This design was run with modified .lib files in place of the original ASAP7 PDK's. Gate delays, capacitances and power were changed (see the excerpt below), so these are not the results of the original ASAP7. The PDK's .lef, .gds and wire RC files are unchanged.

### config.mk
export PLATFORM = asap7
export DESIGN_NAME = mem_port_arbiter
export DESIGN_NICKNAME = d
export VERILOG_FILES = /design/src/rtl/mem_port_arbiter.sv
export SDC_FILE = /design/constraint.sdc
export NUM_CORES = 1
export LEC_CHECK = 0
export BC_NLDM_LIB_FILES = /design/modified/asap7sc7p5t_AO_RVT_FF_nldm_211120.lib /design/modified/asap7sc7p5t_INVBUF_RVT_FF_nldm_220122.lib /design/modified/asap7sc7p5t_OA_RVT_FF_nldm_211120.lib /design/modified/asap7sc7p5t_SIMPLE_RVT_FF_nldm_211120.lib /design/modified/asap7sc7p5t_SEQ_RVT_FF_nldm_220123.lib
export BUFFER_PORTS_ARGS = -buffer_cell BUFx2_ASAP7_75t_R
export CORE_AREA = 1 1 16.6 16.8
export CORNER = BC
export CTS_BUF_LIST = BUFx2_ASAP7_75t_R
export DETAILED_ROUTE_END_ITERATION = 10
export DIE_AREA = 0 0 17.6 17.8
export PLACE_DENSITY = 0.66
export REMOVE_ABC_BUFFERS = 1
export SLEW_MARGIN = 10
export SYNTH_ARGS = -nofsm -noshare
export SYNTH_HDL_FRONTEND = slang
export SYNTH_SLANG_ARGS = --single-unit
export TNS_END_PERCENT = 10
### constraint.sdc
# times in ps, capacitances in fF
create_clock -name clk -period 155 [get_ports clk]
set_input_delay 0 -clock clk [delete_from_list [all_inputs] [get_ports clk]]
set_output_delay 0 -clock clk [all_outputs]
set_load 1 [all_outputs]
### src/rtl/mem_port_arbiter.sv
// Two-requester (fetch / load-store) arbiter onto one memory port with a per-access timeout.
// Define ARB_ROUND_ROBIN_EN to alternate grants on conflict instead of always favouring load-store.
module mem_port_arbiter #(
    parameter int ADDR_W  = 32,
    parameter int TIMEOUT = 15
) (
    input  logic              clk,
    input  logic              reset,
    input  logic              if_req,
    input  logic [ADDR_W-1:0] if_addr,
    output logic              if_gnt,
    output logic              if_valid,
    output logic [ADDR_W-1:0] if_rdata,
    input  logic              ls_req,
    input  logic              ls_we,
    input  logic [ADDR_W-1:0] ls_addr,
    input  logic [ADDR_W-1:0] ls_wdata,
    output logic              ls_gnt,
    output logic              ls_valid,
    output logic [ADDR_W-1:0] ls_rdata,
    output logic              mem_en,
    output logic              mem_we,
    output logic [ADDR_W-1:0] mem_addr,
    output logic [ADDR_W-1:0] mem_wdata,
    input  logic [ADDR_W-1:0] mem_rdata,
    input  logic              mem_ready,
    output logic              err
);

    typedef enum logic [1:0] {IDLE, BUSY_IF, BUSY_LS, DONE} state_t;

    // Abort happens on the edge that ends the TIMEOUT-th busy cycle.
    localparam logic [7:0] CNT_LAST = 8'(TIMEOUT - 1);

    state_t            state_q, state_d;
    logic [7:0]        cnt_q, cnt_d;
    logic [ADDR_W-1:0] addr_q, addr_d;
    logic [ADDR_W-1:0] wdata_q, wdata_d;
    logic              we_q, we_d;
    logic              if_gnt_d, ls_gnt_d, if_valid_d, ls_valid_d, err_d;
    logic [ADDR_W-1:0] if_rdata_d, ls_rdata_d;
    logic              ls_wins;

`ifdef ARB_ROUND_ROBIN_EN
    logic last_ls_q, last_ls_d;

    assign ls_wins = ls_req && (!if_req || !last_ls_q);

    always_comb begin
        last_ls_d = last_ls_q;
        if (state_q == IDLE && (ls_req || if_req))
            last_ls_d = ls_wins;
    end

    always_ff @(posedge clk) begin
        if (reset) last_ls_q <= 1'b0;
        else       last_ls_q <= last_ls_d;
    end
`else
    assign ls_wins = ls_req;
`endif

    // The memory port only ever reflects the latched transaction, never live requester inputs.
    assign mem_en    = (state_q == BUSY_IF) || (state_q == BUSY_LS);
    assign mem_we    = (state_q == BUSY_LS) && we_q;
    assign mem_addr  = mem_en ? addr_q : '0;
    assign mem_wdata = (state_q == BUSY_LS) ? wdata_q : '0;

    always_comb begin
        // NOTE: every signal gets a default before the case so no path leaves one unassigned (no latches).
        state_d    = state_q;
        cnt_d      = cnt_q;
        addr_d     = addr_q;
        we_d       = we_q;
        wdata_d    = wdata_q;
        if_gnt_d   = 1'b0;
        ls_gnt_d   = 1'b0;
        if_valid_d = 1'b0;
        ls_valid_d = 1'b0;
        err_d      = 1'b0;
        if_rdata_d = if_rdata;
        ls_rdata_d = ls_rdata;

        case (state_q)
            IDLE: begin
                if (ls_wins) begin
                    state_d  = BUSY_LS;
                    ls_gnt_d = 1'b1;
                    cnt_d    = '0;
                    addr_d   = ls_addr;
                    we_d     = ls_we;
                    wdata_d  = ls_wdata;
                end else if (if_req) begin
                    state_d  = BUSY_IF;
                    if_gnt_d = 1'b1;
                    cnt_d    = '0;
                    addr_d   = if_addr;
                    we_d     = 1'b0;
                    wdata_d  = '0;
                end
            end
            BUSY_IF, BUSY_LS: begin
                if (mem_ready) begin
                    state_d = DONE;
                    if (state_q == BUSY_LS) begin
                        ls_valid_d = 1'b1;
                        ls_rdata_d = we_q ? '0 : mem_rdata;
                    end else begin
                        if_valid_d = 1'b1;
                        if_rdata_d = mem_rdata;
                    end
                end else if (cnt_q == CNT_LAST) begin
                    state_d = DONE;
                    err_d   = 1'b1;
                    if (state_q == BUSY_LS) begin
                        ls_valid_d = 1'b1;
                        ls_rdata_d = '0;
                    end else begin
                        if_valid_d = 1'b1;
                        if_rdata_d = '0;
                    end
                end else begin
                    cnt_d = cnt_q + 8'd1;
                end
            end
            DONE:    state_d = IDLE;
            default: state_d = IDLE;
        endcase
    end

    always_ff @(posedge clk) begin
        // NOTE: non-blocking assignments so every register samples pre-edge values.
        if (reset) begin
            state_q  <= IDLE;
            cnt_q    <= '0;
            addr_q   <= '0;
            we_q     <= 1'b0;
            wdata_q  <= '0;
            if_gnt   <= 1'b0;
            ls_gnt   <= 1'b0;
            if_valid <= 1'b0;
            ls_valid <= 1'b0;
            err      <= 1'b0;
            if_rdata <= '0;
            ls_rdata <= '0;
        end else begin
            state_q  <= state_d;
            cnt_q    <= cnt_d;
            addr_q   <= addr_d;
            we_q     <= we_d;
            wdata_q  <= wdata_d;
            if_gnt   <= if_gnt_d;
            ls_gnt   <= ls_gnt_d;
            if_valid <= if_valid_d;
            ls_valid <= ls_valid_d;
            err      <= err_d;
            if_rdata <= if_rdata_d;
            ls_rdata <= ls_rdata_d;
        end
    end

endmodule

### asap7_excerpts/config.mk
# Excerpt of asap7/config.mk
# A value set with ?= is a default, which the design's own settings replace.
export DONT_USE_CELLS          = *x1p*_ASAP7* *xp*_ASAP7*
export DONT_USE_CELLS          += SDF* ICG*
export IO_PLACER_H             ?= M4
export IO_PLACER_V             ?= M5
export MIN_ROUTING_LAYER       ?= M2
export MIN_CLK_ROUTING_LAYER   ?= M4
export MAX_ROUTING_LAYER       ?= M7
### asap7_excerpts/tech.lef
# Excerpt of asap7/lef/asap7_tech_1x_201209.lef
LAYER M1
  TYPE ROUTING ;
  DIRECTION VERTICAL ;
  PITCH 0.036 ;
  WIDTH 0.018 ;
END M1
LAYER M2
  TYPE ROUTING ;
  DIRECTION HORIZONTAL ;
  WIDTH 0.018 ;
  PITCH 0.045 0.036 ;
END M2
LAYER M3
  TYPE ROUTING ;
  DIRECTION VERTICAL ;
  PITCH 0.036 ;
  WIDTH 0.018 ;
END M3
LAYER M4
  TYPE ROUTING ;
  DIRECTION HORIZONTAL ;
  PITCH 0.048 ;
  WIDTH 0.024 ;
END M4
LAYER M5
  TYPE ROUTING ;
  DIRECTION VERTICAL ;
  PITCH 0.048 ;
  WIDTH 0.024 ;
END M5
LAYER M6
  TYPE ROUTING ;
  DIRECTION HORIZONTAL ;
  PITCH 0.064 ;
  WIDTH 0.032 ;
END M6
LAYER M7
  TYPE ROUTING ;
  DIRECTION VERTICAL ;
  PITCH 0.064 ;
  WIDTH 0.032 ;
  TYPE ROUTING ;
  DIRECTION VERTICAL ;
END M7
# Excerpt of asap7/lef/asap7sc7p5t_28_R_1x_220121a.lef
SITE asap7sc7p5t
  CLASS CORE ;
  SIZE 0.054 BY 0.270 ;
END asap7sc7p5t
### asap7_excerpts/setRC.tcl
# Excerpt of asap7/setRC.tcl
# kohm/um and fF/um, for estimates until the routed wires are extracted.
set_layer_rc -layer M2 -resistance 4.62311E-02 -capacitance 1.84542E-01
set_layer_rc -layer M3 -resistance 3.63251E-02 -capacitance 1.53955E-01
set_layer_rc -layer M4 -resistance 2.03083E-02 -capacitance 1.89434E-01
set_layer_rc -layer M5 -resistance 1.93005E-02 -capacitance 1.71593E-01
set_layer_rc -layer M6 -resistance 1.18619E-02 -capacitance 1.76146E-01
set_layer_rc -layer M7 -resistance 1.25311E-02 -capacitance 1.47030E-01
set_wire_rc -signal -resistance 3.23151E-02 -capacitance 1.73323E-01
set_wire_rc -clock -resistance 5.13971E-02 -capacitance 1.44549E-01
### asap7_excerpts/modified/cells.lib
/* Modified .lib (not the original ASAP7 values) */
/* An excerpt, not the whole library; the values are the modified ones that the flow read. Cells:
   for some kinds of gate, the type with the most total area after synthesis of run 1. Some cells of
   the worst setup path after layout of run 1 are included. Some of that path's arcs have their
   delay table, with only the index points near the path's slews and loads. Where several tables fit
   an arc's edges, the slowest sets its delay; tables that set no delay on this path are left out.
   The other tables are samples, cut to their first index points. All files have the units and
   conditions of the first. Everything else is left out. */
/* /design/modified/asap7sc7p5t_AO_RVT_FF_nldm_211120.lib (modified) */
library (asap7sc7p5t_AO_RVT_FF_nldm_211120) {
  delay_model : table_lookup;
  capacitive_load_unit (1,ff);
  leakage_power_unit : "1pW";
  time_unit : "1ps";
  voltage_unit : "1V";
  nom_voltage : 0.77;
  lu_table_template (delay_template_7x7_x1) {
    variable_1 : input_net_transition;
    variable_2 : total_output_net_capacitance;
  }
  power_lut_template (power_template_7x7_x1) {
    variable_1 : input_transition_time;
    variable_2 : total_output_net_capacitance;
  }
  cell (AO32x1_ASAP7_75t_R) {
    area : 0.11664;
    leakage_power () {
      value : 48.6296;
    }
    pin (Y) {
      direction : output;
      function : "(A1 * A2 * A3) + (B1 * B2)";
      timing () {
        related_pin : "A1";
        timing_sense : positive_unate;
        timing_type : combinational;
        cell_rise (delay_template_7x7_x1) {
          index_1 ("5, 10, 20");
          index_2 ("0.72, 1.44, 2.88");
          values ( \
            "15.9628, 18.5103, 22.8499", \
            "17.2517, 19.7936, 24.1408", \
            "19.8431, 22.3806, 26.7346" \
          );
        }
      }
      internal_power () {
        related_pin : "B2";
        when : "(!A1 * !A2 * !A3 * B1)";
        rise_power (power_template_7x7_x1) {
          index_1 ("5, 10, 20");
          index_2 ("0.72, 1.44, 2.88");
          values ( \
            "0.200396, 0.207686, 0.215959", \
            "0.194693, 0.201474, 0.209683", \
            "0.189115, 0.191587, 0.200919" \
          );
        }
      }
    }
    pin (A1) {
      direction : input;
      capacitance : 0.522577;
      rise_capacitance : 0.517971;
      fall_capacitance : 0.522577;
    }
    pin (A2) {
      direction : input;
      capacitance : 0.441553;
      rise_capacitance : 0.441553;
      fall_capacitance : 0.438405;
    }
    pin (A3) {
      direction : input;
      capacitance : 0.486401;
      rise_capacitance : 0.486401;
      fall_capacitance : 0.483002;
    }
    pin (B1) {
      direction : input;
      capacitance : 0.456754;
      rise_capacitance : 0.456049;
      fall_capacitance : 0.456754;
    }
    pin (B2) {
      direction : input;
      capacitance : 0.416504;
      rise_capacitance : 0.416504;
      fall_capacitance : 0.411678;
    }
  }
}
/* /design/modified/asap7sc7p5t_INVBUF_RVT_FF_nldm_220122.lib (modified) */
library (asap7sc7p5t_INVBUF_RVT_FF_nldm_211120) {
  lu_table_template (delay_template_7x7_x1) {
    variable_1 : input_net_transition;
    variable_2 : total_output_net_capacitance;
  }
  cell (BUFx2_ASAP7_75t_R) {
    area : 0.0729;
    leakage_power () {
      value : 36.531;
    }
    pin (Y) {
      direction : output;
      function : "A";
      timing () {
        related_pin : "A";
        timing_sense : positive_unate;
        timing_type : combinational;
        cell_rise (delay_template_7x7_x1) {
          index_1 ("5, 10, 20");
          index_2 ("1.44, 2.88");
          values ( \
            "7.82813, 9.23894", \
            "8.76875, 10.176", \
            "10.4357, 11.8341" \
          );
        }
      }
    }
    pin (A) {
      direction : input;
      capacitance : 0.634746;
      rise_capacitance : 0.634746;
      fall_capacitance : 0.634377;
    }
  }
  cell (INVx1_ASAP7_75t_R) {
    area : 0.04374;
    leakage_power () {
      value : 23.4837;
    }
    pin (Y) {
      direction : output;
      function : "!A";
      timing () {
        related_pin : "A";
        timing_sense : negative_unate;
        timing_type : combinational;
        cell_rise (delay_template_7x7_x1) {
          index_1 ("5, 10");
          index_2 ("0.72, 1.44");
          values ( \
            "5.50842, 7.60293", \
            "7.07598, 9.38648" \
          );
        }
      }
    }
    pin (A) {
      direction : input;
      capacitance : 0.642693;
      rise_capacitance : 0.642657;
      fall_capacitance : 0.642693;
    }
  }
}
/* /design/modified/asap7sc7p5t_OA_RVT_FF_nldm_211120.lib (modified) */
library (asap7sc7p5t_OA_RVT_FF_nldm_211120) {
  lu_table_template (delay_template_7x7_x1) {
    variable_1 : input_net_transition;
    variable_2 : total_output_net_capacitance;
  }
  cell (OA211x2_ASAP7_75t_R) {
    area : 0.11664;
    leakage_power () {
      value : 73.6129;
    }
    pin (Y) {
      direction : output;
      function : "(A1 * B * C) + (A2 * B * C)";
      timing () {
        related_pin : "B";
        timing_sense : positive_unate;
        timing_type : combinational;
        when : "(A1 * !A2 * C)";
        cell_rise (delay_template_7x7_x1) {
          index_1 ("10, 20");
          index_2 ("1.44, 2.88");
          values ( \
            "12.6028, 14.3265", \
            "13.8839, 15.6079" \
          );
        }
      }
    }
    pin (A1) {
      direction : input;
      capacitance : 0.562813;
      rise_capacitance : 0.558105;
      fall_capacitance : 0.562813;
    }
    pin (A2) {
      direction : input;
      capacitance : 0.593236;
      rise_capacitance : 0.59287;
      fall_capacitance : 0.593236;
    }
    pin (B) {
      direction : input;
      capacitance : 0.454498;
      rise_capacitance : 0.454498;
      fall_capacitance : 0.447503;
    }
    pin (C) {
      direction : input;
      capacitance : 0.465151;
      rise_capacitance : 0.465151;
      fall_capacitance : 0.456708;
    }
  }
}
/* /design/modified/asap7sc7p5t_SIMPLE_RVT_FF_nldm_211120.lib (modified) */
library (asap7sc7p5t_SIMPLE_RVT_FF_nldm_250407) {
  lu_table_template (delay_template_7x7) {
    variable_1 : input_net_transition;
    variable_2 : total_output_net_capacitance;
  }
  power_lut_template (power_template_7x7) {
    variable_1 : input_transition_time;
    variable_2 : total_output_net_capacitance;
  }
  cell (AND2x2_ASAP7_75t_R) {
    area : 0.08748;
    cell_leakage_power : 44.7809;
    leakage_power () {
      value : 44.7809;
    }
    pin (Y) {
      direction : output;
      function : "(A * B)";
      timing () {
        related_pin : "A";
        timing_sense : positive_unate;
        timing_type : combinational;
        cell_rise (delay_template_7x7) {
          index_1 ("20, 40");
          index_2 ("1.44, 2.88, 5.76");
          values ( \
            "10.4308, 11.9434, 14.5457", \
            "11.9377, 13.4803, 16.1288" \
          );
        }
      }
      internal_power () {
        related_pin : "B";
        rise_power (power_template_7x7) {
          index_1 ("5, 10, 20");
          index_2 ("1.44, 2.88, 5.76");
          values ( \
            "0.635221, 0.656434, 0.676851", \
            "0.625616, 0.644158, 0.666641", \
            "0.613528, 0.624997, 0.649079" \
          );
        }
      }
    }
    pin (A) {
      direction : input;
      capacitance : 0.441111;
      rise_capacitance : 0.441111;
      fall_capacitance : 0.432304;
    }
    pin (B) {
      direction : input;
      capacitance : 0.450069;
      rise_capacitance : 0.449388;
      fall_capacitance : 0.450069;
    }
  }
  cell (NAND2x1_ASAP7_75t_R) {
    area : 0.08748;
    cell_leakage_power : 32.13;
    leakage_power () {
      value : 32.13;
    }
    pin (Y) {
      direction : output;
      function : "(!A) + (!B)";
      timing () {
        related_pin : "B";
        timing_sense : negative_unate;
        timing_type : combinational;
        cell_rise (delay_template_7x7) {
          index_1 ("40, 80, 160");
          index_2 ("0.72, 1.44, 2.88");
          values ( \
            "13.1964, 16.8201, 22.5709", \
            "18.0671, 22.8385, 30.3774", \
            "25.5942, 31.733, 41.7729" \
          );
        }
      }
    }
    pin (A) {
      direction : input;
      capacitance : 0.787655;
      rise_capacitance : 0.787655;
      fall_capacitance : 0.763076;
    }
    pin (B) {
      direction : input;
      capacitance : 0.788801;
      rise_capacitance : 0.787626;
      fall_capacitance : 0.788801;
    }
  }
  cell (NOR2x1_ASAP7_75t_R) {
    area : 0.08748;
    cell_leakage_power : 18.8079;
    leakage_power () {
      value : 18.8079;
    }
    pin (Y) {
      direction : output;
      function : "(!A * !B)";
      timing () {
        related_pin : "A";
        timing_sense : negative_unate;
        timing_type : combinational;
        cell_rise (delay_template_7x7) {
          index_1 ("5, 10");
          index_2 ("0.72, 1.44, 2.88");
          values ( \
            "4.59917, 5.87965, 8.38411", \
            "5.42528, 6.74663, 9.26362" \
          );
        }
      }
    }
    pin (A) {
      direction : input;
      capacitance : 1.11123;
      rise_capacitance : 1.07381;
      fall_capacitance : 1.11123;
    }
    pin (B) {
      direction : input;
      capacitance : 1.12627;
      rise_capacitance : 1.12627;
      fall_capacitance : 1.12427;
    }
  }
  cell (OR3x1_ASAP7_75t_R) {
    area : 0.08748;
    cell_leakage_power : 33.4911;
    leakage_power () {
      value : 33.4911;
    }
    pin (Y) {
      direction : output;
      function : "(A) + (B) + (C)";
      timing () {
        related_pin : "A";
        timing_sense : positive_unate;
        timing_type : combinational;
        cell_rise (delay_template_7x7) {
          index_1 ("5, 10");
          index_2 ("0.72, 1.44");
          values ( \
            "6.19103, 7.48098", \
            "7.06316, 8.35475" \
          );
        }
      }
    }
    pin (A) {
      direction : input;
      capacitance : 0.581789;
      rise_capacitance : 0.581789;
      fall_capacitance : 0.580696;
    }
    pin (B) {
      direction : input;
      capacitance : 0.545736;
      rise_capacitance : 0.535299;
      fall_capacitance : 0.545736;
    }
    pin (C) {
      direction : input;
      capacitance : 0.575179;
      rise_capacitance : 0.563515;
      fall_capacitance : 0.575179;
    }
  }
  cell (XNOR2x2_ASAP7_75t_R) {
    area : 0.16038;
    cell_leakage_power : 69.4643;
    leakage_power () {
      value : 69.4643;
    }
    pin (Y) {
      direction : output;
      function : "(A * B) + (!A * !B)";
      timing () {
        related_pin : "A";
        timing_sense : non_unate;
        timing_type : combinational;
        cell_rise (delay_template_7x7) {
          index_1 ("5, 10, 20");
          index_2 ("1.44, 2.88");
          values ( \
            "20.9427, 23.2327", \
            "22.1096, 24.4051", \
            "24.152, 26.4446" \
          );
        }
      }
    }
    pin (A) {
      direction : input;
      capacitance : 0.941549;
      rise_capacitance : 0.935972;
      fall_capacitance : 0.941549;
    }
    pin (B) {
      direction : input;
      capacitance : 0.882476;
      rise_capacitance : 0.882476;
      fall_capacitance : 0.798849;
    }
  }
}
/* /design/modified/asap7sc7p5t_SEQ_RVT_FF_nldm_220123.lib (modified) */
library (asap7sc7p5t_SEQ_RVT_FF_nldm_220123) {
  lu_table_template (delay_template_7x7) {
    variable_1 : input_net_transition;
    variable_2 : total_output_net_capacitance;
  }
  power_lut_template (passive_power_template_7x1) {
    variable_1 : input_transition_time;
  }
  cell (DFFHQNx1_ASAP7_75t_R) {
    area : 0.2916;
    leakage_power () {
      value : 67.8141;
    }
    pin (QN) {
      direction : output;
      function : "IQN";
      timing () {
        related_pin : "CLK";
        timing_sense : non_unate;
        timing_type : rising_edge;
        cell_rise (delay_template_7x7) {
          index_1 ("5, 10, 20");
          index_2 ("0.72, 1.44, 2.88");
          values ( \
            "29.0292, 31.8941, 36.5783", \
            "30.3819, 33.2126, 37.9021", \
            "32.5869, 35.4535, 40.1368" \
          );
        }
      }
    }
    pin (CLK) {
      direction : input;
      capacitance : 0.495909;
      rise_capacitance : 0.491577;
      fall_capacitance : 0.495909;
      internal_power () {
        when : "(!D * !QN)";
        fall_power (passive_power_template_7x1) {
          index_1 ("5, 10");
          values ( \
            "0.963518, 0.955741" \
          );
        }
      }
    }
    pin (D) {
      direction : input;
      capacitance : 0.590282;
      rise_capacitance : 0.590282;
      fall_capacitance : 0.588293;
    }
    ff (IQN,IQNN) {
      clocked_on : "CLK";
      next_state : "!D";
    }
  }
}
Results with the modified .lib:
# After elaboration in Yosys (flattened, before gate mapping)
# Cells that the tools add are included.
[word_totals]
input_bits = 134
elab_cells = 76
out_inout_bits = 135
register_bits = 144
[op_classes]
reduce_logical = 16
n_addsub = 1
n_bitwise = 3
mux = 36
n_eq_ne = 8
[op_table]
columns = ["op", "count"]
rows = [
  ["$mux W32", 15],
  ["$mux W8", 4],
  ["$pmux W8 S2", 1],
  ["$mux W1", 11],
  ["$add A8 B1 Y8 const B", 1],
  ["$eq A8 B4 Y1 const B", 1],
  ["$mux W2", 4],
  ["$ne A3 B3 Y1 const B", 2],
  ["$pmux W2 S3", 1],
  ["$reduce_and A3 Y1", 2],
  ["$reduce_bool A2 Y1", 3],
  ["$reduce_or A2 Y1", 3],
  ["$reduce_or A3 Y1", 2],
  ["$eq A2 B2 Y1 const B", 2],
  ["$ne A2 B2 Y1 const B", 2],
  ["$reduce_and A2 Y1", 2],
  ["$reduce_and A4 Y1", 1],
  ["$not A1 Y1", 3],
  ["$eq A2 B1 Y1 const B", 1],
  ["$logic_not A2 Y1", 1],
  ["$logic_and A1 B1 Y1", 1],
  ["$logic_or A1 B1 Y1", 1],
]

# Longest topological paths before layout
# Gate-level depths: netlist of run 1.
[logic_depth]
word_depth = 4
depth_mapped = 8
mapped_depth_nobuf = 5

# Worst setup path after synthesis of run 1
# OpenSTA, ideal clock, no wires.
[synth_path]
kind = "register -> register"
start = "reg cnt_q[2]"
end = "reg cnt_q[6]"
required_ps = 142.2
arrival_ps = 126.6
setup_slack_ps = 15.6
n_path_buf = 0
stages_incl_launch_ff = 6
synth_period_minus_slack_ps = 139.4
setup_ps = 12.8
cell_sequence = "DFFHQNx1 OR2x2 OR5x1 NAND2x2 AO221x1 AND3x1"
[synth_between]
elab_chain_len = 4
word_cells_on_any_way = 7
classes_between = "add/sub (1); eq/ne (2); mux (3); reduce/logical (1)"
[synth_rtl]
columns = ["element", "line", "text"]
rows = [
  ["from (decl)", "36", "logic [7:0] cnt_q, cnt_d;"],
  ["from (signal assigned)", "148", "cnt_q <= cnt_d;"],
  ["$add A8 B1 Y8", "123", "cnt_d = cnt_q + 8'd1;"],
  ["$mux W8", "112", "end else if (cnt_q == CNT_LAST) begin"],
  ["$mux W8", "103", "if (mem_ready) begin"],
  ["$pmux W8 S2", "84", "case (state_q)"],
]
# Several ways; a longest one is shown, not always the timed one. The select of a mux whose other input is x is not followed.
# A chain may end at the register's enable or synchronous reset.

# Worst setup path in the final report of run 1
[layout_path]
start = "reg state_q[0]"
end = "reg addr_q[20]"
[layout_between]
elab_chain_len = 2
[layout_rtl]
columns = ["element", "line", "text"]
rows = [
  ["from (decl)", "35", "state_t state_q, state_d;"],
  ["from (signal assigned)", "147", "state_q <= state_d;"],
  ["$logic_not A2 Y1", "84", ""],
  ["$reduce_and A2 Y1 (no source line)", "--", ""],
  ["to (signal assigned)", "149", "addr_q <= addr_d;"],
  ["to (decl)", "37", "logic [ADDR_W-1:0] addr_q, addr_d;"],
]
# Every way passes these cells.

# Cells and area after synthesis of run 1, for the excerpt's cell types
[synth_cell_usage]
columns = ["lib_cell", "count", "total_area_um2"]
rows = [
  ["DFFHQNx1", 144, 41.990],
  ["AO32x1", 95, 11.081],
  ["AND2x2", 109, 9.535],
  ["INVx1", 114, 4.986],
  ["BUFx2", 60, 4.374],
  ["OA211x2", 33, 3.849],
  ["NOR2x1", 43, 3.762],
  ["NAND2x1", 34, 2.974],
  ["OR3x1", 5, 0.437],
  ["XNOR2x2", 1, 0.160],
  ["types not in the excerpt (20)", 126, 12.335],
  ["total", 764, 95.484],
]

# Cell delays on the worst setup path of the routed design of run 1
# Extracted parasitics: loads include the wires, and delays are computed at the effective capacitance, not at the whole load.
[layout_launch]
kind = "register -> register"
launch_clk_at_ps = 35.8
[layout_path_arcs]
columns = ["lib_cell", "arc", "edges", "input_wire_delay_ps", "input_transition_ps", "output_load_fF", "arc_delay_ps", "t_out_ps"]
rows = [
  ["DFFHQNx1", "CLK to QN", "rise to rise", 0.0, 18.5, 2.26, 37.7, 73.5],
  ["BUFx3", "A to Y", "rise to rise", 0.2, 19.4, 2.00, 9.9, 83.6],
  ["BUFx4f", "A to Y", "rise to rise", 0.2, 4.8, 24.44, 13.5, 97.2],
  ["AND2x2", "A to Y", "rise to rise", 2.2, 27.9, 2.27, 11.8, 111.2],
  ["OAI21x1", "B to Y", "rise to fall", 0.2, 6.9, 5.40, 9.7, 121.2],
  ["BUFx6f", "A to Y", "fall to fall", 0.4, 17.4, 43.05, 11.3, 132.9],
  ["NAND2x1", "B to Y", "fall to rise", 17.9, 59.2, 0.60, 14.9, 165.6],
  ["OA211x2", "B to Y", "rise to rise", 0.1, 16.1, 0.85, 12.7, 178.3],
  ["BUFx2", "A to Y", "rise to rise", 0.1, 6.4, 0.69, 7.4, 185.8],
]
[layout_path_end]
arrival_ps = 185.8
required_ps = 186.2
setup_slack_ps = 0.4

Results with the modified .lib:
==> flow_metrics.py, run 1 <==
metrics = {
    "clocking": {
        "h-tree-depth": 4,
        "clock_latency_ps": 37,
        "clkTransAtPathRegs_ps": 20,
        "cts_root_buf": "BUFx2",
        "cts_buffers": 17,
        "cts_tree": "built",
        "cts.sinks": 144,
        "clockBufferDepth": 2,
    },
    "floorplanning": {
        "rows": 58,
        "ios": 269,
        "core-area_um2": 244,
        "fp.dieArea_um2": 313,
        "die_width_um": 17.6,
        "dieHeight_um": 17.8,
        "start_util_pct": 39.2,
    },
    "global_routing": {
        "grt_pass1_wl_um": 4030,
        "grt_usage_pct": 9.74,
        "grt_max_degree": 118,
        "grt_pass1_vias": 8430,
        "grt.overflow.total": 0,
    },
    "route": {
        "m3_length_um": 1440,
        "route.m4.wl_um": 417,
        "drt_iter0_drc": 296,
        "vias": 10200,
        "firstDrtPassIters": 4,
        "route.detailed.drc": 0,
        "wl_m2_um": 1010,
        "wire_per_inst_um": 1.84,
        "routed_wl_um": 2970,
        "vias_per_cell": 6.32,
        "final_antenna_net_count": 0,
    },
    "timing": {
        "holdWs_ps": 2.51,
        "max_clock_freq_mhz": 6470,
        "skew_ps": 2.93,
        "setup_viol": 0,
        "finalHoldViolCount": 0,
        "fin_crit_sh_pct": 99.8,
        "relSlewSlack_pct": 47.1,
        "period_minus_slack_ps": 155,
        "worstMarginPinSlew_ps": 169,
        "finalMaxSlewViolations": 0,
        "rsz0062_at_grt": "yes",
        "postLayoutSetupSlackWorst_ps": 0.352,
    },
    "worst_setup_path": {
        "path_class": "reg2reg",
        "critical-path-top-delay-family": "buffers and inverters",
        "crit_buf_inv": 4,
        "path_max_fanout": 53,
        "cp.arrival_ps": 186,
        "start_kind": "register",
        "cp_cell_sequence": "BUFx3, BUFx4f, AND2x2, OAI21x1, BUFx6f, NAND2x1, OA211x2, BUFx2",
        "slowest_stage": "DFFHQNx1",
        "worst_setup_path_end_kind": "register",
        "cp_slowest_stage_delay_ps": 38,
        "cp.required_ps": 186,
    },
    "power_and_ir_drop": {
        "leakage_nw": 46.5,
        "p_per_area_nw_per_um2": 27500,
        "vdd_drop_max_mv": 8.25,
    },
    "place": {
        "post-place-ws_ps": 10.6,
        "place_congestion": 0.547,
        "dp_hpwl_um": 1610,
        "numPortBuffers": 268,
    },
    "synth": {
        "ys_async_sr_fraction_pct": 0,
        "postSynthCellCount": 764,
        "syn_avg_cell_area_um2": 0.125,
        "ys.flop_type": "DFFHQNx1",
        "ys_seq_area_share_pct": 44.0,
        "syn-cell-area_um2": 95.5,
        "yosys_warnings": 1,
        "ys_types": 30,
        "yosys_register_bits": 144,
    },
    "run": {
        "cap_violations": 0,
    },
    "min_path": {
        "hp-class": "in2reg",
    },
    "final_layout": {
        "diodes": 0,
        "layout.nets": 1619,
        "final_layout_size_suffix_gt1_share_pct": 64.9,
        "area_delta_synth_final_pct": 62.9,
    },
    "status": {
        "outcome": "complete, no violations",
    },
}
flip-flops by register name, indices dropped and copies added (netlist names):
register  flops
ls_valid      1
ls_rdata     32
addr_q       32
state_q       2
if_gnt        1
ls_gnt        1
cnt_q         8
if_rdata     32
err           1
wdata_q      32
if_valid      1
we_q          1
worst reg2reg max path, stage by stage (launching register included):
cell and delay [ps]:
DFFHQNx1 38, BUFx3 10, BUFx4f 14, AND2x2 14, OAI21x1 10, BUFx6f 12, NAND2x1 33, OA211x2 13
BUFx2 7
stage by stage:
stage / utilization (%) / area (µm²) / std cells / power (W) / setup TNS [ps]
floorplan: - / 90.7 / 700 / 0.00267 / -11180
global placement: 47.5 / 116 / 1104 / 0.00295 / 0
detailed placement: 47.5 / 116 / 1104 / 0.00295 / 0
CTS: 56.0 / 136 / 1367 / 0.00397 / -1.78
global route: 63.9 / 156 / 1614 / 0.00438 / -173
finish: 63.9 / 156 / 1614 / 0.00427 / 0
cell families (layout without fill, tap and decap cells):
logic type | count (synthesis) | count (layout) | share of synthesized area [%]
AND/OR/NAND/NOR | 253 | 253 | 23.9
AO/OA/AOI/OAI | 186 | 186 | 21.6
buffers and inverters | 180 | 914 | 10.4
flip-flops | 144 | 144 | 44.0
XOR/XNOR | 1 | 1 | 0.168
worst paths after layout:
check / from / to / slack, ps / cells past startpoint
hold / removal: ls_addr[19] / addr_q[19] / 3 / 6
hold reg to reg: cnt_q[6] / cnt_q[6] / 38 / 2
setup reg to reg: state_q[0] / addr_q[20] / 0.4 / 8
setup / recovery: state_q[0] / addr_q[20] / 0.4 / 8
layout by cell type (no fill, tap or decap), types with 3 or more instances in the layout:
cell type and instances:
INVx2 4, BUFx6f 6, AND4x1 11, OA21x2 17, DFFHQNx1 144, BUFx2 745, BUFx3 28, OA211x2 33
AOI21x1 3, NOR2x1 39, OAI21x1 3, CKINVDCx5p33 4, AO32x1 95, INVx1 113, OR3x1 5, INVx3 3
AO21x1 33, AND2x2 109, AND3x1 41, NOR2x2 5, NAND2x1 33
synth_stat cells, types with 3 or more instances:
cell type / count / area [µm²]
AND4x1: 11 / 1.12
NAND2x1: 34 / 2.97
OA211x2: 33 / 3.85
OR3x1: 5 / 0.437
AND2x2: 109 / 9.54
AO32x1: 95 / 11.1
OAI21x1: 3 / 0.350
INVx1: 114 / 4.99
NOR2x1: 43 / 3.76
BUFx2: 60 / 4.37
AOI21x1: 3 / 0.350
OA21x2: 17 / 1.74
AND3x1: 41 / 3.59
DFFHQNx1: 144 / 42.0
AO21x1: 33 / 2.89
report_power, final:
part / internal (W) / total (W) / switching (W)
sequential: 0.00201 / 0.00206 / 0.0000488
combinational: 0.000868 / 0.00131 / 0.000446
clock: 0.000298 / 0.000902 / 0.000605
total: 0.00318 / 0.00427 / 0.00110
cell type report:
| type | instances | area [µm²] |
|---|---|---|
| fill | 1121 | 88.0 |
| timing repair buffer | 766 | 57.2 |
| multi-input combinational | 440 | 43.9 |
| sequential | 144 | 42.0 |
| inverter | 116 | 5.13 |
| tap | 116 | 3.38 |
| clock inverter | 15 | 2.71 |
| clock buffer | 17 | 1.24 |
routing by layer:
metal	vias to the layer above	GRT usage, %	share of wire [%]
M7	-	0	0
M6	0	0	0
M5	2	2.39	3.3
M4	129	5.30	14
M3	783	18.1	48
M2	5233	22.3	34
M1	4059	-	-
what timing repair did:
| action | in CTS | in global routing |
|---|---|---|
| cloned | 0 | 1 |
| hold endpoints to repair | 142 | 83 |
| setup buffers | 1 | 11 |
| setup endpoints to repair | 26 | 46 |
| hold buffers | 230 | 235 |
| pin swaps | 1 | 1 |
| gates resized for setup | 0 | 18 |
(Power assumes the default switching activity.)
==> run 2: changes to the inputs <==
--- a/config.mk
+++ b/config.mk
@@ -5,14 +5,15 @@
 export SDC_FILE = /design/constraint.sdc
 export NUM_CORES = 1
 export LEC_CHECK = 0
+export ABC_AREA = 1
 export BC_NLDM_LIB_FILES = /design/modified/asap7sc7p5t_AO_RVT_FF_nldm_211120.lib /design/modified/asap7sc7p5t_INVBUF_RVT_FF_nldm_220122.lib /design/modified/asap7sc7p5t_OA_RVT_FF_nldm_211120.lib /design/modified/asap7sc7p5t_SIMPLE_RVT_FF_nldm_211120.lib /design/modified/asap7sc7p5t_SEQ_RVT_FF_nldm_220123.lib
 export BUFFER_PORTS_ARGS = -buffer_cell BUFx2_ASAP7_75t_R
-export CORE_AREA = 1 1 16.6 16.8
+export CORE_AREA = 1 1 15.2 15.4
 export CORNER = BC
 export CTS_BUF_LIST = BUFx2_ASAP7_75t_R
 export DETAILED_ROUTE_END_ITERATION = 10
-export DIE_AREA = 0 0 17.6 17.8
-export PLACE_DENSITY = 0.66
+export DIE_AREA = 0 0 16.2 16.4
+export PLACE_DENSITY = 0.83
 export REMOVE_ABC_BUFFERS = 1
 export SLEW_MARGIN = 10
 export SYNTH_ARGS = -nofsm -noshare
Results with the modified .lib:
==> run 2 against run 1 <==
Net effect: the flow now finishes with violations (setup timing); sequential share of layout area decreased by 0.97 points; cell area is 3.8% higher; first-iteration DRC count decreased by 34%; clock skew up 1.7 ps; global-route usage up 3.3 points; worst setup slack got worse by 4.4 ps; largest cell class is now multi-input gates.
==> flow_metrics.py, run 2 <==
metrics = {
    "place": {
        "dpl_cell_area_um2": 128,
        "post-place-ws_ps": 14.0,
        "place_congestion": 0.561,
        "dp_hpwl_um": 1780,
        "numPortBuffers": 268,
    },
    "synth": {
        "ys_types": 24,
        "yosys_warnings": 1,
        "syn_avg_cell_area_um2": 0.120,
        "synth.top_cell.area_share_pct": 39.2,
        "yosys.cell_count.top_type": "DFFHQNx1",
        "synthTopCellsByArea": "DFFHQNx1, NAND2x1, AND2x2",
        "synth_top_cell_by_area": "DFFHQNx1",
        "postSynthCellCount": 893,
        "ys_async_sr_fraction_pct": 0,
        "synth_common_cells": "DFFHQNx1, INVx1, NAND2x1",
        "ys.flop_type": "DFFHQNx1",
        "ys_seq_area_share_pct": 39.2,
        "yosys_register_bits": 144,
        "syn-cell-area_um2": 107,
    },
    "global_routing": {
        "m2_usage_pct": 26.0,
        "grt_use_m3_pct": 27.1,
        "grt_pass1_vias": 9576,
        "grtUsagem4_pct": 5.39,
        "grt-busiest-layer": "M3",
        "grt_usage_pct": 13.0,
        "grt_pass1_wl_um": 4510,
        "grt_max_degree": 122,
        "grt.overflow.total": 0,
    },
    "route": {
        "wire_per_inst_um": 2.03,
        "drt_iter0_drc": 196,
        "routed_wl_um": 3400,
        "vias_per_cell": 6.49,
        "final_antenna_net_count": 0,
        "vias": 10900,
        "route.detailed.drc": 0,
        "firstDrtPassIters": 4,
    },
    "timing": {
        "postLayoutSetupSlackWorst_ps": -4.05,
        "fin_crit_sh_pct": 103,
        "max_clock_freq_mhz": 6290,
        "period_minus_slack_ps": 159,
        "finalHoldViolCount": 0,
        "finalMaxSlewViolations": 0,
        "tns_ps": -22.8,
        "relSlewSlack_pct": 65.3,
        "rsz0062_at_grt": "yes",
        "holdWs_ps": 1.69,
        "skew_ps": 4.66,
        "worstMarginPinSlew_ps": 111,
        "setup_viol": 10,
    },
    "final_layout": {
        "fin_area_um2": 161,
        "area_delta_synth_final_pct": 50.8,
        "final_common_cell": "BUFx2",
        "diodes": 0,
        "num-fill-cells": 745,
        "final_cell_mix": "BUFx2, DFFHQNx1, INVx1",
        "layout.nets": 1694,
        "final_layout_size_suffix_gt1_share_pct": 59.9,
    },
    "floorplanning": {
        "die_width_um": 16.2,
        "core-area_um2": 202,
        "fp.dieArea_um2": 266,
        "dieHeight_um": 16.4,
        "rows": 53,
        "ios": 269,
        "start_util_pct": 52.9,
    },
    "worst_setup_path": {
        "path_class": "reg2reg",
        "cp.arrival_ps": 194,
        "start_kind": "register",
        "worst_setup_path_end_kind": "register",
        "cp.required_ps": 190,
        "path_max_fanout": 49,
    },
    "run": {
        "cap_violations": 0,
    },
    "clocking": {
        "cts_root_buf": "BUFx2",
        "cts.sinks": 144,
        "clkTransAtPathRegs_ps": 17,
        "clock_latency_ps": 37,
        "cts_tree": "built",
        "h-tree-depth": 4,
        "clockBufferDepth": 2,
        "cts_buffers": 17,
    },
    "power_and_ir_drop": {
        "p_per_area_nw_per_um2": 34100,
        "vdd_drop_max_mv": 12.4,
        "leakage_nw": 49.8,
    },
    "status": {
        "violations": "setup timing",
        "outcome": "complete, but fails checks",
    },
    "min_path": {
        "hp-class": "in2reg",
    },
}
-- run 2: changes by cell type after synthesis, sizes merged, moves of 7 or more --
| cell | delta |
|---|---|
| AO32 | -93 |
| OAI22 | +25 |
| AO22 | +31 |
| NOR2 | +53 |
| AND2 | -16 |
| OAI21 | +12 |
| AND3 | +27 |
| NAND2 | +71 |
| AND4 | -7 |
| OA21 | +31 |
-- run 2: timing repair --
item / 4_1_cts / 5_1_grt
gates resized for setup: 6 / 13
pin swaps: 0 / 9
cloned: 0 / 1
setup buffers: 1 / 6
endpoints found under the hold margin: 143 / 52
setup endpoints to repair: 32 / 59
hold buffers: 254 / 157
-- run 2: worst paths after layout --
| check | end | from | cells after the start | slack, ps |
|---|---|---|---|---|
| worst max-delay path | wdata_q[19] | state_q[0] | 9 | -4 |
| worst min-delay path | ls_gnt | ls_req | 5 | 2 |
| worst max register to register | wdata_q[19] | state_q[0] | 9 | -4 |
| worst min register to register | if_rdata[24] | if_rdata[24] | 2 | 35 |
-- run 2: metrics by stage --
stage	util, %	std cells	power (W)
after floorplan	-	828	0.00362
after global placement	63.2	1228	0.00406
after detailed placement	63.2	1228	0.00408
after CTS	73.6	1514	0.00511
after global routing	79.8	1678	0.00561
final	79.8	1678	0.00550
-- run 2: area by class of cell --
class	instances	area (µm²)	area share, %
Timing Repair Buffer	713	53.4	33.1
Clock buffer	18	1.31	0.813
Inverter	121	5.47	3.39
Multi-Input combinational cell	563	55.1	34.1
Clock inverter	13	1.12	0.695
Sequential cell	144	42.0	26.0
Tap cell	106	3.09	1.91
-- run 2: cell families (layout without fill, tap and decap cells) --
kind of cell / Yosys count / in the layout / share of synthesized area (%)
AND/OR/NAND/NOR: 373 / 373 / 31.0
flip-flops: 144 / 144 / 39.2
AO/OA/AOI/OAI: 190 / 190 / 20.2
buffers and inverters: 186 / 865 / 9.55
-- run 2: power breakdown --
part	leakage, nW	internal, W	switching (W)
Sequential	10.6	0.00223	0.000117
Combinational	38.3	0.00139	0.000939
Clock	0.928	0.000277	0.000555
Total	49.8	0.00389	0.00161
-- run 2: critical path, cell delays in order (launching register included) --
cell and delay (ps):
DFFHQNx2 40, BUFx3 11, BUFx3 9, AND2x2 13
OAI21x1 11, BUFx24 14, AO22x2 25, BUFx2 8
AND2x2 8, BUFx2 7
-- run 2: per-layer routing --
metal / routed length, µm / vias up / share of wire [%]
M1: - / 4202 / -
M2: 988 / 5550 / 29
M3: 1780 / 917 / 52
M4: 422 / 217 / 12
M5: 201 / 2 / 5.9
M6: 0 / 2 / 0
M7: 3 / - / 0.088
==> run 3: changes to the inputs <==
--- a/config.mk
+++ b/config.mk
@@ -8,12 +8,11 @@
 export ABC_AREA = 1
 export BC_NLDM_LIB_FILES = /design/modified/asap7sc7p5t_AO_RVT_FF_nldm_211120.lib /design/modified/asap7sc7p5t_INVBUF_RVT_FF_nldm_220122.lib /design/modified/asap7sc7p5t_OA_RVT_FF_nldm_211120.lib /design/modified/asap7sc7p5t_SIMPLE_RVT_FF_nldm_211120.lib /design/modified/asap7sc7p5t_SEQ_RVT_FF_nldm_220123.lib
 export BUFFER_PORTS_ARGS = -buffer_cell BUFx2_ASAP7_75t_R
-export CORE_AREA = 1 1 15.2 15.4
+export CORE_AREA = 1 1 20.4 20.6
 export CORNER = BC
 export CTS_BUF_LIST = BUFx2_ASAP7_75t_R
 export DETAILED_ROUTE_END_ITERATION = 10
-export DIE_AREA = 0 0 16.2 16.4
-export PLACE_DENSITY = 0.83
+export DIE_AREA = 0 0 21.4 21.6
 export REMOVE_ABC_BUFFERS = 1
 export SLEW_MARGIN = 10
 export SYNTH_ARGS = -nofsm -noshare
Results with the modified .lib:
==> run 3 against run 2 <==
Net effect: the run still ends with setup timing unresolved; maximum frequency decreased by 3.4%; largest cell class is now buffers; register-to-register slack gained 9 ps; clock skew shrank 0.53 ps; worst setup slack lost 5.6 ps; first-iteration DRC count down 11%; worst hold slack better by 2.4 ps.
==> flow_metrics.py, run 3 (synthesis results as in run 2) <==
metrics = {
    "status": {
        "outcome": "complete, but fails checks",
        "violations": "setup timing",
    },
    "route": {
        "routed_wl_um": 3260,
        "vias_per_cell": 5.94,
        "final_antenna_net_count": 0,
        "wire_per_inst_um": 1.79,
        "firstDrtPassIters": 4,
        "vias": 10800,
        "route.detailed.drc": 0,
        "drt_iter0_drc": 175,
    },
    "final_layout": {
        "layout.nets": 1795,
        "final_layout_size_suffix_gt1_share_pct": 61.6,
        "final_common_cell": "BUFx2",
        "num-fill-cells": 1828,
        "multi_input_area_um2": 54.9,
        "seqCellArea_um2": 42.0,
        "stdcell_count": 1818,
        "area_delta_synth_final_pct": 58.9,
        "diodes": 0,
        "final_cell_mix": "BUFx2, DFFHQNx1, INVx1",
    },
    "global_routing": {
        "grt.overflow.total": 0,
        "m2_usage_pct": 16.4,
        "grtUsagem4_pct": 3.33,
        "grt_usage_pct": 7.82,
        "grt_pass1_wl_um": 4630,
        "grt-busiest-layer": "M2",
        "grt_pass1_vias": 9566,
        "grt_max_degree": 86,
        "grt_use_m3_pct": 15.7,
    },
    "timing": {
        "fin_crit_sh_pct": 106,
        "rsz0062_at_grt": "yes",
        "max_clock_freq_mhz": 6070,
        "postLayoutSetupSlackWorst_ps": -9.61,
        "finalHoldViolCount": 0,
        "setup_viol": 23,
        "skew_ps": 4.12,
        "holdWs_ps": 4.08,
        "relSlewSlack_pct": 75.0,
        "worstMarginPinSlew_ps": 79.9,
        "tns_ps": -135,
        "period_minus_slack_ps": 165,
        "finalMaxSlewViolations": 0,
    },
    "floorplanning": {
        "ios": 269,
        "core-area_um2": 376,
        "die_width_um": 21.4,
        "fp.dieArea_um2": 462,
        "start_util_pct": 28.5,
        "rows": 72,
        "dieHeight_um": 21.6,
    },
    "power_and_ir_drop": {
        "combPwrFrac_pct": 43.4,
        "leakage_nw": 51.9,
        "switchingPower_w": 0.00159,
        "internal_power_w": 0.00399,
        "power.total_w": 0.00558,
        "vdd_drop_max_mv": 11.4,
        "clkPwrFrac_pct": 14.9,
        "swShare_pct": 28.5,
        "seqPwrFrac_pct": 41.8,
        "p_per_area_nw_per_um2": 32800,
    },
    "clocking": {
        "cts_buffers": 17,
        "clkTransAtPathRegs_ps": 20,
        "clockBufferDepth": 2,
        "h-tree-depth": 4,
        "clock_latency_ps": 38,
        "cts_root_buf": "BUFx2",
        "cts.sinks": 144,
        "cts_tree": "built",
    },
    "worst_setup_path": {
        "reg2reg_depth": 7,
        "worst_setup_path_end_kind": "output port",
        "cp.arrival_ps": 165,
        "slowest_stage": "DFFHQNx1",
        "crit_buf_inv": 4,
        "cp_cell_sequence": "BUFx3, INVx2, NOR2x2, NOR2x2, BUFx12f, NOR2x1, BUFx2",
        "worst-path-stages": 7,
        "critical-path-top-delay-family": "flip-flops",
        "cp_slowest_stage_delay_ps": 39,
        "start_kind": "register",
        "cp_common_cell": "NOR2x2",
        "cp.required_ps": 155,
        "path_max_fanout": 33,
        "path_class": "reg2out",
    },
    "place": {
        "place_congestion": 0.543,
        "placed_cells": 1271,
        "dp_hpwl_um": 2000,
        "numPortBuffers": 268,
    },
    "min_path": {
        "whs_path_depth": 8,
        "hp-class": "in2reg",
    },
    "run": {
        "cap_violations": 0,
    },
}
## run 3: worst min-delay path: stages
cell and delay (ps):
BUFx2 6, BUFx2 7, BUFx2 7, AND2x2 7
BUFx2 7, NAND2x1 7, OA21x2 8, NOR2x1 3
## run 3: routing by layer
layer / vias to the layer above / wire length [µm]
M6: 0 / 0
M5: 0 / 150
M3: 582 / 1620
M1: 4405 / -
M2: 5652 / 1210
M4: 168 / 282
M7: - / 0
## run 3: area by class of cell
type / instances / area share (%)
sequential: 144 / 24.7
clock inverter: 14 / 0.668
timing repair buffer: 814 / 36.0
multi-input combinational: 563 / 32.3
inverter: 121 / 3.20
tap: 144 / 2.47
clock buffer: 18 / 0.771
## run 3: worst paths after layout
path,start,end,slack (ps)
max,state_q[0],mem_addr[24],-10
min,mem_rdata[22],if_rdata[22],4
max reg2reg,state_q[0],wdata_q[29],5
min reg2reg,if_rdata[23],if_rdata[23],34
## run 3: repair_timing
| action | CTS | global route |
|---|---|---|
| gates cloned | 0 | 1 |
| endpoints found under the setup margin | 32 | 84 |
| resized for setup | 1 | 5 |
| endpoints found under the hold margin | 144 | 106 |
| setup buffers | 2 | 5 |
| pin swaps | 1 | 4 |
| hold buffers | 264 | 243 |
## run 3: stage by stage
stage / area, µm² / utilization [%] / worst slack, ps
after floorplan: 102 / - / -122
final: 170 / 45.3 / -9.61
after CTS: 152 / 40.4 / 2.61
after detailed placement: 130 / 34.5 / -0.863
after global routing: 170 / 45.3 / -22.9
after global placement: 130 / 34.5 / 12.1
## run 3: power groups by stage
stage	Sequential, W	Clock (W)	Combinational, W
4_1_cts	0.00233	0.000841	0.00203
5_1_grt	0.00234	0.000886	0.00251
2_1_floorplan	0.00242	0	0.00120
3_5_place_dp	0.00240	0	0.00175
3_3_place_gp	0.00240	0	0.00174
6_report	0.00233	0.000830	0.00242
